<file path="config.mk">
export PLATFORM = asap7
export DESIGN_NAME = serializador_param_flat
export DESIGN_NICKNAME = d
export VERILOG_FILES = /design/src/rtl/serializador_param_if.sv /design/src/rtl/serializador_param.sv /design/src/flat_wrapper.sv
export SDC_FILE = /design/constraint.sdc
export NUM_CORES = 1
export LEC_CHECK = 0
export ABC_AREA = 1
export BUFFER_PORTS_ARGS = -buffer_cell BUFx2_ASAP7_75t_R
export CAP_MARGIN = 25
export CORE_MARGIN = 1
export CORE_UTILIZATION = 46
export CORNER = WC
export DETAILED_ROUTE_END_ITERATION = 12
export PLACE_DENSITY = 0.66
export SYNTH_ARGS = -nofsm -noshare
export SYNTH_HDL_FRONTEND = slang
export SYNTH_SLANG_ARGS = --single-unit
</file>
<file path="constraint.sdc">
# times in ps, capacitances in fF
create_clock -name clk_32f -period 806 [get_ports clk_32f]
set_input_delay 161.2 -clock clk_32f [delete_from_list [all_inputs] [get_ports clk_32f]]
set_output_delay 161.2 -clock clk_32f [all_outputs]
set_load 2 [all_outputs]
</file>
<file path="src/rtl/serializador_param_if.sv">
// Word-side handshake between a parallel source and serializador_param.
// The source drives valid_in/data_in; the serializer returns ready_out and its fill level.
interface serializador_param_if #(
    parameter int DATA_W     = 8,
    parameter int FIFO_DEPTH = 4
);
    localparam int CNT_W = $clog2(FIFO_DEPTH + 1);

    logic              valid_in;
    logic [DATA_W-1:0] data_in;
    logic              ready_out;
    logic [CNT_W-1:0]  fifo_count;

    modport master (output valid_in, data_in, input ready_out, fifo_count);
    modport slave  (input valid_in, data_in, output ready_out, fifo_count);
endinterface

</file>
<file path="src/rtl/serializador_param.sv">
// Parallel-to-serial transmitter: FIFO-buffered words go out MSB-first as gap-free frames,
// with an idle word whenever the FIFO is empty. Define SERIAL_PARITY_EN to append even parity.
module serializador_param #(
    parameter int                DATA_W     = 8,
    parameter int                FIFO_DEPTH = 4,
    parameter logic [DATA_W-1:0] IDLE_WORD  = DATA_W'(8'hBC)
) (
    input  logic                 clk_32f,
    input  logic                 reset,
    serializador_param_if.slave  bus,
    output logic                 data_out,
    output logic                 frame_start,
    output logic                 frame_is_data
);
`ifdef SERIAL_PARITY_EN
    localparam int FRAME_W = DATA_W + 1;
`else
    localparam int FRAME_W = DATA_W;
`endif
    localparam int PTR_W = $clog2(FIFO_DEPTH);
    localparam int CNT_W = $clog2(FIFO_DEPTH + 1);
    localparam int BIT_W = $clog2(FRAME_W);

    typedef enum logic {LOAD, SHIFT} state_t;

    state_t             state_reg, state_next;
    logic [BIT_W-1:0]   bit_cnt_reg, bit_cnt_next;
    logic [FRAME_W-1:0] shift_reg;
    logic               is_data_reg;

    logic [DATA_W-1:0]  fifo_mem [FIFO_DEPTH];
    logic [PTR_W-1:0]   wr_ptr_reg, rd_ptr_reg;
    logic [CNT_W-1:0]   count_reg;

    logic               load_frame;
    logic               fifo_full, fifo_empty;
    logic               push, pop;
    logic [DATA_W-1:0]  load_word;
    logic [FRAME_W-1:0] load_bits;

    always_comb begin
        state_next   = state_reg;
        bit_cnt_next = bit_cnt_reg;
        load_frame   = 1'b0;
        case (state_reg)
            LOAD: begin
                load_frame   = 1'b1;
                state_next   = SHIFT;
                bit_cnt_next = '0;
            end
            SHIFT: begin
                // Last bit of a frame: reload on the same edge so frames stay back-to-back.
                if (bit_cnt_reg == BIT_W'(FRAME_W - 1)) begin
                    load_frame   = 1'b1;
                    bit_cnt_next = '0;
                end else begin
                    bit_cnt_next = bit_cnt_reg + 1'b1;
                end
            end
            default: state_next = LOAD;
        endcase
    end

    // Full is judged on registered state only, so a pop cannot make room for a same-edge push.
    assign fifo_full  = (count_reg == CNT_W'(FIFO_DEPTH));
    assign fifo_empty = (count_reg == '0);
    assign push       = bus.valid_in && !fifo_full;
    assign pop        = load_frame && !fifo_empty;
    assign load_word  = pop ? fifo_mem[rd_ptr_reg] : IDLE_WORD;

`ifdef SERIAL_PARITY_EN
    assign load_bits = {load_word, ^load_word};
`else
    assign load_bits = load_word;
`endif

    always_ff @(posedge clk_32f or posedge reset) begin
        if (reset) begin
            state_reg   <= LOAD;
            bit_cnt_reg <= '0;
            shift_reg   <= '0;
            is_data_reg <= 1'b0;
            wr_ptr_reg  <= '0;
            rd_ptr_reg  <= '0;
            count_reg   <= '0;
        end else begin
            state_reg   <= state_next;
            bit_cnt_reg <= bit_cnt_next;
            if (load_frame) begin
                shift_reg   <= load_bits;
                is_data_reg <= pop;
            end else begin
                shift_reg   <= {shift_reg[FRAME_W-2:0], 1'b0};
            end
            if (push) wr_ptr_reg <= wr_ptr_reg + 1'b1;
            if (pop)  rd_ptr_reg <= rd_ptr_reg + 1'b1;
            case ({push, pop})
                2'b10:   count_reg <= count_reg + 1'b1;
                2'b01:   count_reg <= count_reg - 1'b1;
                default: count_reg <= count_reg;
            endcase
        end
    end

    // Storage needs no reset: the pointers and count define what is valid.
    always_ff @(posedge clk_32f) begin
        if (push) fifo_mem[wr_ptr_reg] <= bus.data_in;
    end

    assign data_out       = shift_reg[FRAME_W-1];
    assign frame_start    = (state_reg == SHIFT) && (bit_cnt_reg == '0);
    assign frame_is_data  = is_data_reg;
    assign bus.ready_out  = !fifo_full;
    assign bus.fifo_count = count_reg;
endmodule

</file>
<file path="src/flat_wrapper.sv">
// flat-port wrapper written by rule: the top's interface ports become plain ports
module serializador_param_flat 
#(
    parameter int                DATA_W     = 8,
    parameter int                FIFO_DEPTH = 4,
    parameter logic [DATA_W-1:0] IDLE_WORD  = DATA_W'(8'hBC)
)
  (clk_32f, reset, data_out, frame_start, frame_is_data, bus_valid_in, bus_data_in, bus_ready_out, bus_fifo_count);
  serializador_param_if #(.DATA_W(DATA_W), .FIFO_DEPTH(FIFO_DEPTH)) bus_i ();
  input  logic clk_32f;
  input  logic reset;
  output logic data_out;
  output logic frame_start;
  output logic frame_is_data;
  input wire logic [$bits(bus_i.valid_in)-1:0] bus_valid_in;
  input wire logic [$bits(bus_i.data_in)-1:0] bus_data_in;
  output wire logic [$bits(bus_i.ready_out)-1:0] bus_ready_out;
  output wire logic [$bits(bus_i.fifo_count)-1:0] bus_fifo_count;
  assign bus_i.valid_in = bus_valid_in;
  assign bus_i.data_in = bus_data_in;
  assign bus_ready_out = bus_i.ready_out;
  assign bus_fifo_count = bus_i.fifo_count;
  serializador_param #(.DATA_W(DATA_W), .FIFO_DEPTH(FIFO_DEPTH), .IDLE_WORD(IDLE_WORD)) u_core (.clk_32f(clk_32f), .reset(reset), .bus(bus_i), .data_out(data_out), .frame_start(frame_start), .frame_is_data(frame_is_data));
endmodule
</file>
==> results of run 1 <==
-- layer usage --
metal  part of all wire (%)  vias up  wire length [um]
M1                        -      889                 -
M2                       44     1134               233
M7                        0        -                 0
M3                       48       59               250
M4                      5.9       10                31
M5                      1.9        0                10
M6                        0        0                 0
-- cell usage after synthesis --
| cell | number | area (um2) |
|---|---|---|
| NOR3x1 | 1 | 0.160 |
| NAND2x1 | 24 | 2.10 |
| OAI21x1 | 19 | 2.22 |
| NOR2x2 | 2 | 0.292 |
| XOR2x2 | 4 | 0.642 |
| AND4x1 | 1 | 0.102 |
| AND2x2 | 1 | 0.0875 |
| AO21x2 | 2 | 0.204 |
| BUFx2 | 3 | 0.219 |
| BUFx4f | 3 | 0.350 |
| DFFHQNx1 | 32 | 9.33 |
| BUFx12f | 1 | 0.262 |
| BUFx3 | 3 | 0.262 |
| DFFASRHQNx1 | 20 | 7.58 |
| NAND3x1 | 3 | 0.481 |
| NOR2x1 | 33 | 2.89 |
| TIEHIx1 | 1 | 0.0437 |
| BUFx6f | 1 | 0.146 |
| AO21x1 | 25 | 2.19 |
| AOI22x1 | 5 | 0.729 |
| OA21x2 | 6 | 0.612 |
| NAND2x2 | 2 | 0.292 |
| OAI22x1 | 7 | 1.02 |
| OR3x1 | 3 | 0.262 |
| AOI21x1 | 16 | 1.87 |
| INVx1 | 47 | 2.06 |
-- critical path, stage by stage, from the launching register on --
cell and delay (ps):
DFFASRHQNx1 137, NAND2x2 37, INVx1 33, NAND2x1 22, BUFx2 35
-- power groups by stage --
| stage | clock, uW | sequential [uW] | combinational [uW] |
|---|---|---|---|
| 5_1_grt | 27.5 | 126 | 135 |
| 2_1_floorplan | 0 | 123 | 118 |
| 6_report | 25.3 | 124 | 126 |
| 3_3_place_gp | 0 | 127 | 126 |
| 3_5_place_dp | 0 | 127 | 127 |
| 4_1_cts | 25.8 | 124 | 127 |
-- cells by family after synthesis --
| family | after synthesis |
|---|---|
| simple gates | 70 |
| other cells | 1 |
| flops | 52 |
| xor+xnor | 4 |
| compound gates | 80 |
| buf+inv | 58 |
-- stage by stage --
step           setup WS [ps]  hold slack (ps)  cell area [um2]  cells
2_1_floorplan            400             73.7             37.3    285
3_3_place_gp             307             75.2             39.4    359
3_5_place_dp             304             76.7             39.4    359
4_1_cts                  292             67.4             40.0    367
5_1_grt                  275             68.2             40.0    367
6_report                 296             64.9             40.0    367
-- layout make-up --
| cell class | instances | area, um2 |
|---|---|---|
| clock inverters | 1 | 0.0729 |
| flip-flops and latches | 52 | 16.9 |
| multi-input cells | 154 | 16.1 |
| well taps | 64 | 1.87 |
| repair buffers | 21 | 1.53 |
| clock buffers | 7 | 0.510 |
| inverters | 47 | 2.06 |
| fillers | 442 | 36.5 |
| tie cells | 21 | 0.919 |
-- worst paths after layout --
check | slack, ps | endpoint
max in group asynchronous | 615 | u_core.wr_ptr_reg[1]
max | 296 | bus_ready_out
min reg2reg | 65 | u_core.shift_reg[6]
min in group asynchronous | 131 | u_core.bit_cnt_reg[1]
min | 65 | u_core.shift_reg[6]
max reg2reg | 296 | u_core.bus.fifo_count[0]
==> flow_metrics.tcl, run 1 <==
set metrics [dict create \
    rsz0062_at_grt "no" \
    crit_arrival_ps 349 \
    synth_comb_area_leader "compound AO/OA/AOI/OAI gates" \
    p_sw_share_pct 38.9 \
    area_growth_pct 9.93 \
    start_util_pct 47.6 \
    insertion_delay_ps 85 \
    leakagePower_uw 0.359 \
    synth_compound_area_share_pct 24.3 \
    dieWidth_um 10.9 \
    min_path_cells 1 \
    overflow 0 \
    die_h_um 10.9 \
    pwr-share-clk_pct 9.2 \
    rows 32 \
    gp_congestion 0.510 \
    ir_worst_vdd_mv 1.39 \
    mostFrequentLayoutCells "INVx1 (47), NOR2x1 (33), DFFHQNx1 (32)" \
    finish.utilization_pct 52.3 \
    r2r_start "u_core.bit_cnt_reg[0]" \
    final_common_cell "INVx1" \
    cap_violations 0 \
    wl_um 525 \
    startpoint "u_core.bus.fifo_count[0]" \
    portBuffers 17 \
    synth-seq-area-share_pct 46.5 \
    grt.m2_usage_pct 13.5 \
    synth_xor_area_share_pct 1.76 \
    grt_pass1_vias 2003 \
    status "complete, no violations" \
    num_vias 2092 \
    ys_warn_count 1 \
    hold_start "u_core.shift_reg[5]" \
    grt_max_degree 21 \
    power_uw 276 \
    wl_per_cell_um 1.43 \
    syn_area_um2 36.4 \
    ys_types 26 \
    grt_pass1_wl_um 905 \
    cp-start-kind "flip-flop" \
    crit_path_max_fanout 4 \
    cts_root_buffer "BUFx2" \
    criticalPathCategory "flip-flop to output pin" \
    core_area_um2 76.5 \
    p_int_uw 168 \
    via_per_inst 5.70 \
    fin_nets 313 \
    drtAntennaViolNets 0 \
    setup_viol 0 \
    diodes 0 \
    min_path_type "flip-flop to flip-flop" \
    avgSynthCellArea_um2 0.137 \
    relSlewSlack_pct 17.9 \
    grt_busiest_layer "M2" \
    r2r.worst_path.cells 6 \
    tightest_slew_ps 263 \
    m4_usage_pct 1.87 \
    ios 18 \
    synthSimpleGateAreaFrac_pct 18.3 \
    htree_levels 2 \
    drc_errors 0 \
    grtUsagem3_pct 11.4 \
    slew_violations 0 \
    synth_seq_cells 52 \
    fin_setup_tns_ps 0 \
    postCtsHoldBufs 0 \
    drive_gt1_share_pct 15.2 \
    cts_setup_buffers 0 \
    timing.final.crit_share_pct 63.3 \
    largest_reg_flops 32 \
    cts_num_sinks 52 \
    cts_resized 0 \
    hpwl_um 390 \
    cts_buffers 5 \
    synthAdderAreaFrac_pct 0 \
    hold_violations 0 \
    tritoncts "done" \
    first_pass_iters 2 \
    pwr-share-comb_pct 45.8 \
    pwr-share-seq_pct 45.0 \
    dieArea_um2 119 \
    track_usage_pct 5.82 \
    fmax_mhz 1960 \
    clk_path_buf_depth 2 \
    fin_skew_ps 9.40 \
    syn_inst 265 \
    switching_power_uw 107 \
    clkTransAtPathRegs_ps 71 \
    power_density_mw_per_mm2 6890 \
    end_kind "output pin" \
    required_ps 645 \
    period_needed_ps 510 \
    drtIter0Drc 33 \
]
Note: power is estimated with default switching activity, not from simulation.
==> inputs of run 2 (changes only) <==
ABC_AREA = 0   (was 1)
PLACE_DENSITY = 0.69   (was 0.66)
clock period = 450 ps   (was 806 ps; I/O delays follow)
==> flow_metrics.tcl, run 2 <==
set metrics [dict create \
    crit_path_max_fanout 5 \
    relSlewSlack_pct 19.5 \
    async_reset_ff_share_pct 38.5 \
    syn_inst 261 \
    yosys-top-cells-count "INVx1 (44), AO21x1 (36), DFFHQNx1 (32), AND3x1 (25), DFFASRHQNx1 (20)" \
    cp_cell_sequence "BUFx2 > INVx1 > BUFx2" \
    synth-seq-area-share_pct 47.3 \
    critPathSlowestCell "DFFASRHQNx1" \
    ir_worst_vdd_mv 3.31 \
    power_uw 487 \
    whs_ps 33.8 \
    grt_pass1_vias 1945 \
    drc_errors 0 \
    end_kind "output pin" \
    tightest_slew_ps 258 \
    hold_start "bus_data_in[4]" \
    htree_levels 2 \
    synth.most_common_cell "INVx1" \
    startpoint "u_core.bus.fifo_count[0]" \
    final_cell_area_um2 39.2 \
    insertion_delay_ps 87 \
    max_stage_delay_ps 118 \
    ys_warn_count 1 \
    drtAntennaViolNets 0 \
    pwr-share-clk_pct 9.6 \
    overflow 0 \
    mostFrequentLayoutCells "INVx1 (44), AO21x1 (36), DFFHQNx1 (32)" \
    die_h_um 10.8 \
    cap_violations 0 \
    first_pass_iters 2 \
    criticalPathCategory "flip-flop to output pin" \
    wl_per_cell_um 1.56 \
    synth_area_leaders "DFFHQNx1 (26%), DFFASRHQNx1 (21%), AO21x1 (8.8%), AND3x1 (6.1%), OA211x2 (5.9%)" \
    ys_types 28 \
    nFillCells 398 \
    hpwl_um 428 \
    leakagePower_uw 0.364 \
    hold_violations 0 \
    dieWidth_um 10.8 \
    timing.final.crit_share_pct 92.5 \
    cts_buffers 5 \
    drtIter0Drc 84 \
    dieArea_um2 117 \
    cp-start-kind "flip-flop" \
    p_int_uw 314 \
    p_sw_share_pct 35.5 \
    drive_gt1_share_pct 24.8 \
    avgSynthCellArea_um2 0.137 \
    wl_um 565 \
    diodes 0 \
    synth_seq_cells 52 \
    fmax_mhz 2400 \
    fin_setup_tns_ps 0 \
    ys.flop_type "DFFHQNx1" \
    syn_area_um2 35.8 \
    core_area_um2 75.6 \
    pwr-share-comb_pct 45.7 \
    setup_viol 0 \
    clkTransAtPathRegs_ps 65 \
    gp_congestion 0.525 \
    rows 32 \
    postCtsHoldBufs 0 \
    power_density_mw_per_mm2 12400 \
    final_common_cell "INVx1" \
    track_usage_pct 6.31 \
    area_growth_pct 9.54 \
    grt_max_degree 33 \
    period_needed_ps 416 \
    required_ps 360 \
    cts_resized 0 \
    start_util_pct 47.3 \
    dpl_cell_area_um2 38.5 \
    largest_reg_flops 32 \
    ios 18 \
    min_path_type "input port to flip-flop" \
    crit_top_cell "BUFx2" \
    slew_violations 0 \
    pwr-share-seq_pct 44.7 \
    cts_num_sinks 52 \
    r2r_start "u_core.bus.fifo_count[1]" \
    fin_nets 308 \
    portBuffers 17 \
    crit_arrival_ps 326 \
    switching_power_uw 173 \
    tritoncts "done" \
    via_per_inst 6.09 \
    cts_root_buffer "BUFx2" \
    clk_path_buf_depth 2 \
    num_vias 2206 \
    synth_top_area_share_pct 26.1 \
    status "complete, no violations" \
    post-synth-top-area-cell "DFFHQNx1" \
    grt_pass1_wl_um 914 \
    fin_skew_ps 9.40 \
    rsz0062_at_grt "no" \
]
run 2: changes by cell type after synthesis, sizes merged, moves of 6 or more:
cell,previous run,this run
OA211,0,18
AO21,27,39
NOR2,35,8
XNOR2,0,6
NAND2,26,20
AOI21,16,8
OAI21,19,1
AND3,0,25
OAI22,7,0
run 2: logic make-up after synthesis:
kind of cell              after synthesis  synth area share (%)
AOI/OAI and AO/OA                      78                  22.8
xor gates and xnor gates                7                  3.14
buffers and inverters                  59                  10.2
DFF                                    52                  47.3
other                                   1                 0.122
and+or+nand+nor                        64                  16.4
run 2: worst max-delay path: cells and delay by family, from the launching register on:
family | cells | cell delay [ps]
buffers and inverters | 3 | 123
flip-flops | 1 | 118
run 2: area by class of cell:
class	count	area [um2]	area share [%]
sequential	52	16.9	43.2
multi-input combinational	149	15.1	38.7
inverter	44	1.92	4.91
tap	64	1.87	4.77
timing repair buffer	24	1.76	4.50
tie	21	0.919	2.35
clock buffer	7	0.554	1.41
clock inverter	1	0.0729	0.186
run 2: power by group through the flow:
stage | clock network, uW | logic [uW] | registers, uW
final | 47.0 | 222 | 218
after global routing | 51.1 | 235 | 221
after CTS | 47.8 | 223 | 218
after detailed placement | 0 | 222 | 223
after global placement | 0 | 220 | 223
after floorplan | 0 | 211 | 219
run 2: path summary, 6_finish.rpt:
kind | slack, ps | to | cells past startpoint
setup / recovery | 34 | bus_fifo_count[0] | 3
hold / removal | 34 | u_core.fifo_mem[1][4] | 2
setup reg to reg | 58 | u_core.fifo_mem[1][1] | 4
hold reg to reg | 65 | u_core.shift_reg[3] | 1
max in group asynchronous | 333 | u_core.wr_ptr_reg[1] | 2
min in group asynchronous | 57 | u_core.shift_reg[3] | 2
run 2: what timing repair did:
| item | 4_1_cts | 5_1_grt |
|---|---|---|
| setup buffers | 0 | 1 |
| endpoints found under the hold margin | 0 | 0 |
| endpoints found under the setup margin | 0 | 1 |
run 2: metrics by stage:
step	instances	utilization, %	setup slack (ps)
CTS	361	51.7	1.72
global placement	353	50.9	78.1
detailed placement	353	50.9	71.8
global route	362	51.8	14.9
finish	362	51.8	33.6
floorplan	281	-	109
run 2: metal layers:
metal | GRT usage, % | routed length (um)
M2 | 15.9 | 255
M3 | 11.1 | 251
M4 | 2.25 | 42
M5 | 1.89 | 15
M6 | 0 | 0
M7 | 0 | 0
==> inputs of run 3 (changes only) <==
ABC_AREA = 1   (was 0)
==> flow_metrics.tcl, run 3 (synthesis gave the netlist of run 1 again) <==
set metrics [dict create \
    rows 32 \
    pwr-share-comb_pct 47.4 \
    critPathSlowestCell "DFFASRHQNx1" \
    gp_congestion 0.517 \
    end_kind "output pin" \
    wl_per_cell_um 1.39 \
    min_path_type "input port to flip-flop" \
    period_needed_ps 427 \
    nFillCells 411 \
    slew_violations 0 \
    drc_errors 0 \
    tritoncts "done" \
    wl_m4_um 33 \
    p_int_uw 305 \
    portBuffers 17 \
    power_density_mw_per_mm2 12300 \
    track_usage_pct 5.75 \
    area_growth_pct 11.8 \
    timing.critical_path.buf_inv 2 \
    dpl_cell_area_um2 40.0 \
    wl_um 523 \
    first_pass_iters 3 \
    pwr-share-seq_pct 43.6 \
    grt_pass1_wl_um 901 \
    setup_viol 0 \
    ir_worst_vdd_mv 3.38 \
    via_per_inst 5.72 \
    cap_violations 0 \
    cp-start-kind "flip-flop" \
    core_area_um2 76.5 \
    insertion_delay_ps 85 \
    grt_max_degree 22 \
    ios 18 \
    min_path_cells 3 \
    timing.final.crit_share_pct 94.8 \
    switching_power_uw 193 \
    fmax_mhz 2340 \
    final_cell_area_um2 40.7 \
    required_ps 360 \
    max_stage_delay_ps 137 \
    pwr-share-clk_pct 9.1 \
    drtAntennaViolNets 0 \
    relSlewSlack_pct 16.7 \
    fin_nets 321 \
    diodes 0 \
    crit_path_max_fanout 4 \
    critical_path.top_delay_family "flip-flops" \
    grt_pass1_vias 2093 \
    clk_path_buf_depth 2 \
    crit_arrival_ps 337 \
    r2r.worst_path.cells 6 \
    wl_m2_um 215 \
    worstSetupPathDepth 4 \
    top_layer_used "M5" \
    clkTransAtPathRegs_ps 70 \
    cp_cell_sequence "NAND2x2 > INVx2 > NAND2x1 > BUFx2" \
    whs_ps 28.4 \
    postCtsHoldBufs 0 \
    fin_setup_tns_ps 0 \
    overflow 0 \
    htree_levels 2 \
    rsz0062_at_grt "no" \
    status "complete, no violations" \
    hpwl_um 381 \
    cts_num_sinks 52 \
    criticalPathCategory "flip-flop to output pin" \
    drive_gt1_share_pct 17.7 \
    tightest_slew_ps 267 \
    mostFrequentLayoutCells "INVx1 (46), BUFx2 (34), NOR2x1 (33)" \
    start_util_pct 47.6 \
    cts_buffers 5 \
    die_h_um 10.9 \
    finish.utilization_pct 53.2 \
    largest_reg_flops 32 \
    wl_m3_um 260 \
    dieWidth_um 10.9 \
    final_common_cell "INVx1" \
    cts_root_buffer "BUFx2" \
    fin_skew_ps 9.93 \
    num_vias 2144 \
    hold_violations 0 \
    drtIter0Drc 35 \
    leakagePower_uw 0.370 \
    p_sw_share_pct 38.7 \
    dieArea_um2 119 \
]
-- run 3: worst min-delay path: stages --
cell and delay [ps]:
BUFx2 28, NOR2x1 18, AOI21x1 12
-- run 3: worst paths after layout --
| kind | to | start | slack (ps) |
|---|---|---|---|
| min | u_core.fifo_mem[0][5] | bus_data_in[5] | 28 |
| max | bus_ready_out | u_core.bus.fifo_count[1] | 23 |
| max reg2reg | u_core.bus.fifo_count[0] | u_core.bus.fifo_count[1] | 25 |
| min reg2reg | u_core.shift_reg[5] | u_core.shift_reg[4] | 65 |
| min in group asynchronous | u_core.frame_is_data | reset | 62 |
| max in group asynchronous | u_core.shift_reg[2] | reset | 329 |
-- run 3: cell type report --
cell class / instances / area, um2 / area share, %
flip-flops and latches: 52 / 16.9 / 41.6
multi-input cells: 154 / 16.1 / 39.7
repair buffers: 29 / 2.20 / 5.41
inverters: 47 / 2.07 / 5.09
tie cells: 21 / 0.919 / 2.26
well taps: 64 / 1.87 / 4.59
clock buffers: 7 / 0.510 / 1.25
clock inverters: 1 / 0.0729 / 0.179
-- run 3: per-layer routing --
metal / track usage [%] / vias to the layer above
M7: 0 / -
M6: 0 / 0
M5: 1.84 / 0
M4: 1.60 / 14
M3: 11.8 / 67
M2: 12.6 / 1158
M1: - / 905
-- run 3: repair_timing --
action | 4_1_cts | 5_1_grt
setup buffers | 0 | 1
setup endpoints to repair | 0 | 1
resized for setup | 0 | 1
hold endpoints to repair | 0 | 0
-- run 3: metrics by stage --
stage / worst slack, ps / cells / power [uW]
after floorplan: 44.5 / 285 / 431
after global placement: 35.5 / 366 / 456
after detailed placement: 30.0 / 366 / 459
after CTS: 7.30 / 374 / 501
after global routing: 9.03 / 375 / 521
final: 23.3 / 375 / 499
-- run 3: power groups by stage --
stage / registers (uW) / logic (uW) / clock network (uW)
after floorplan: 220 / 211 / 0
after global placement: 222 / 235 / 0
final: 217 / 236 / 45.3
after CTS: 218 / 237 / 46.1
after detailed placement: 223 / 236 / 0
after global routing: 220 / 252 / 48.9
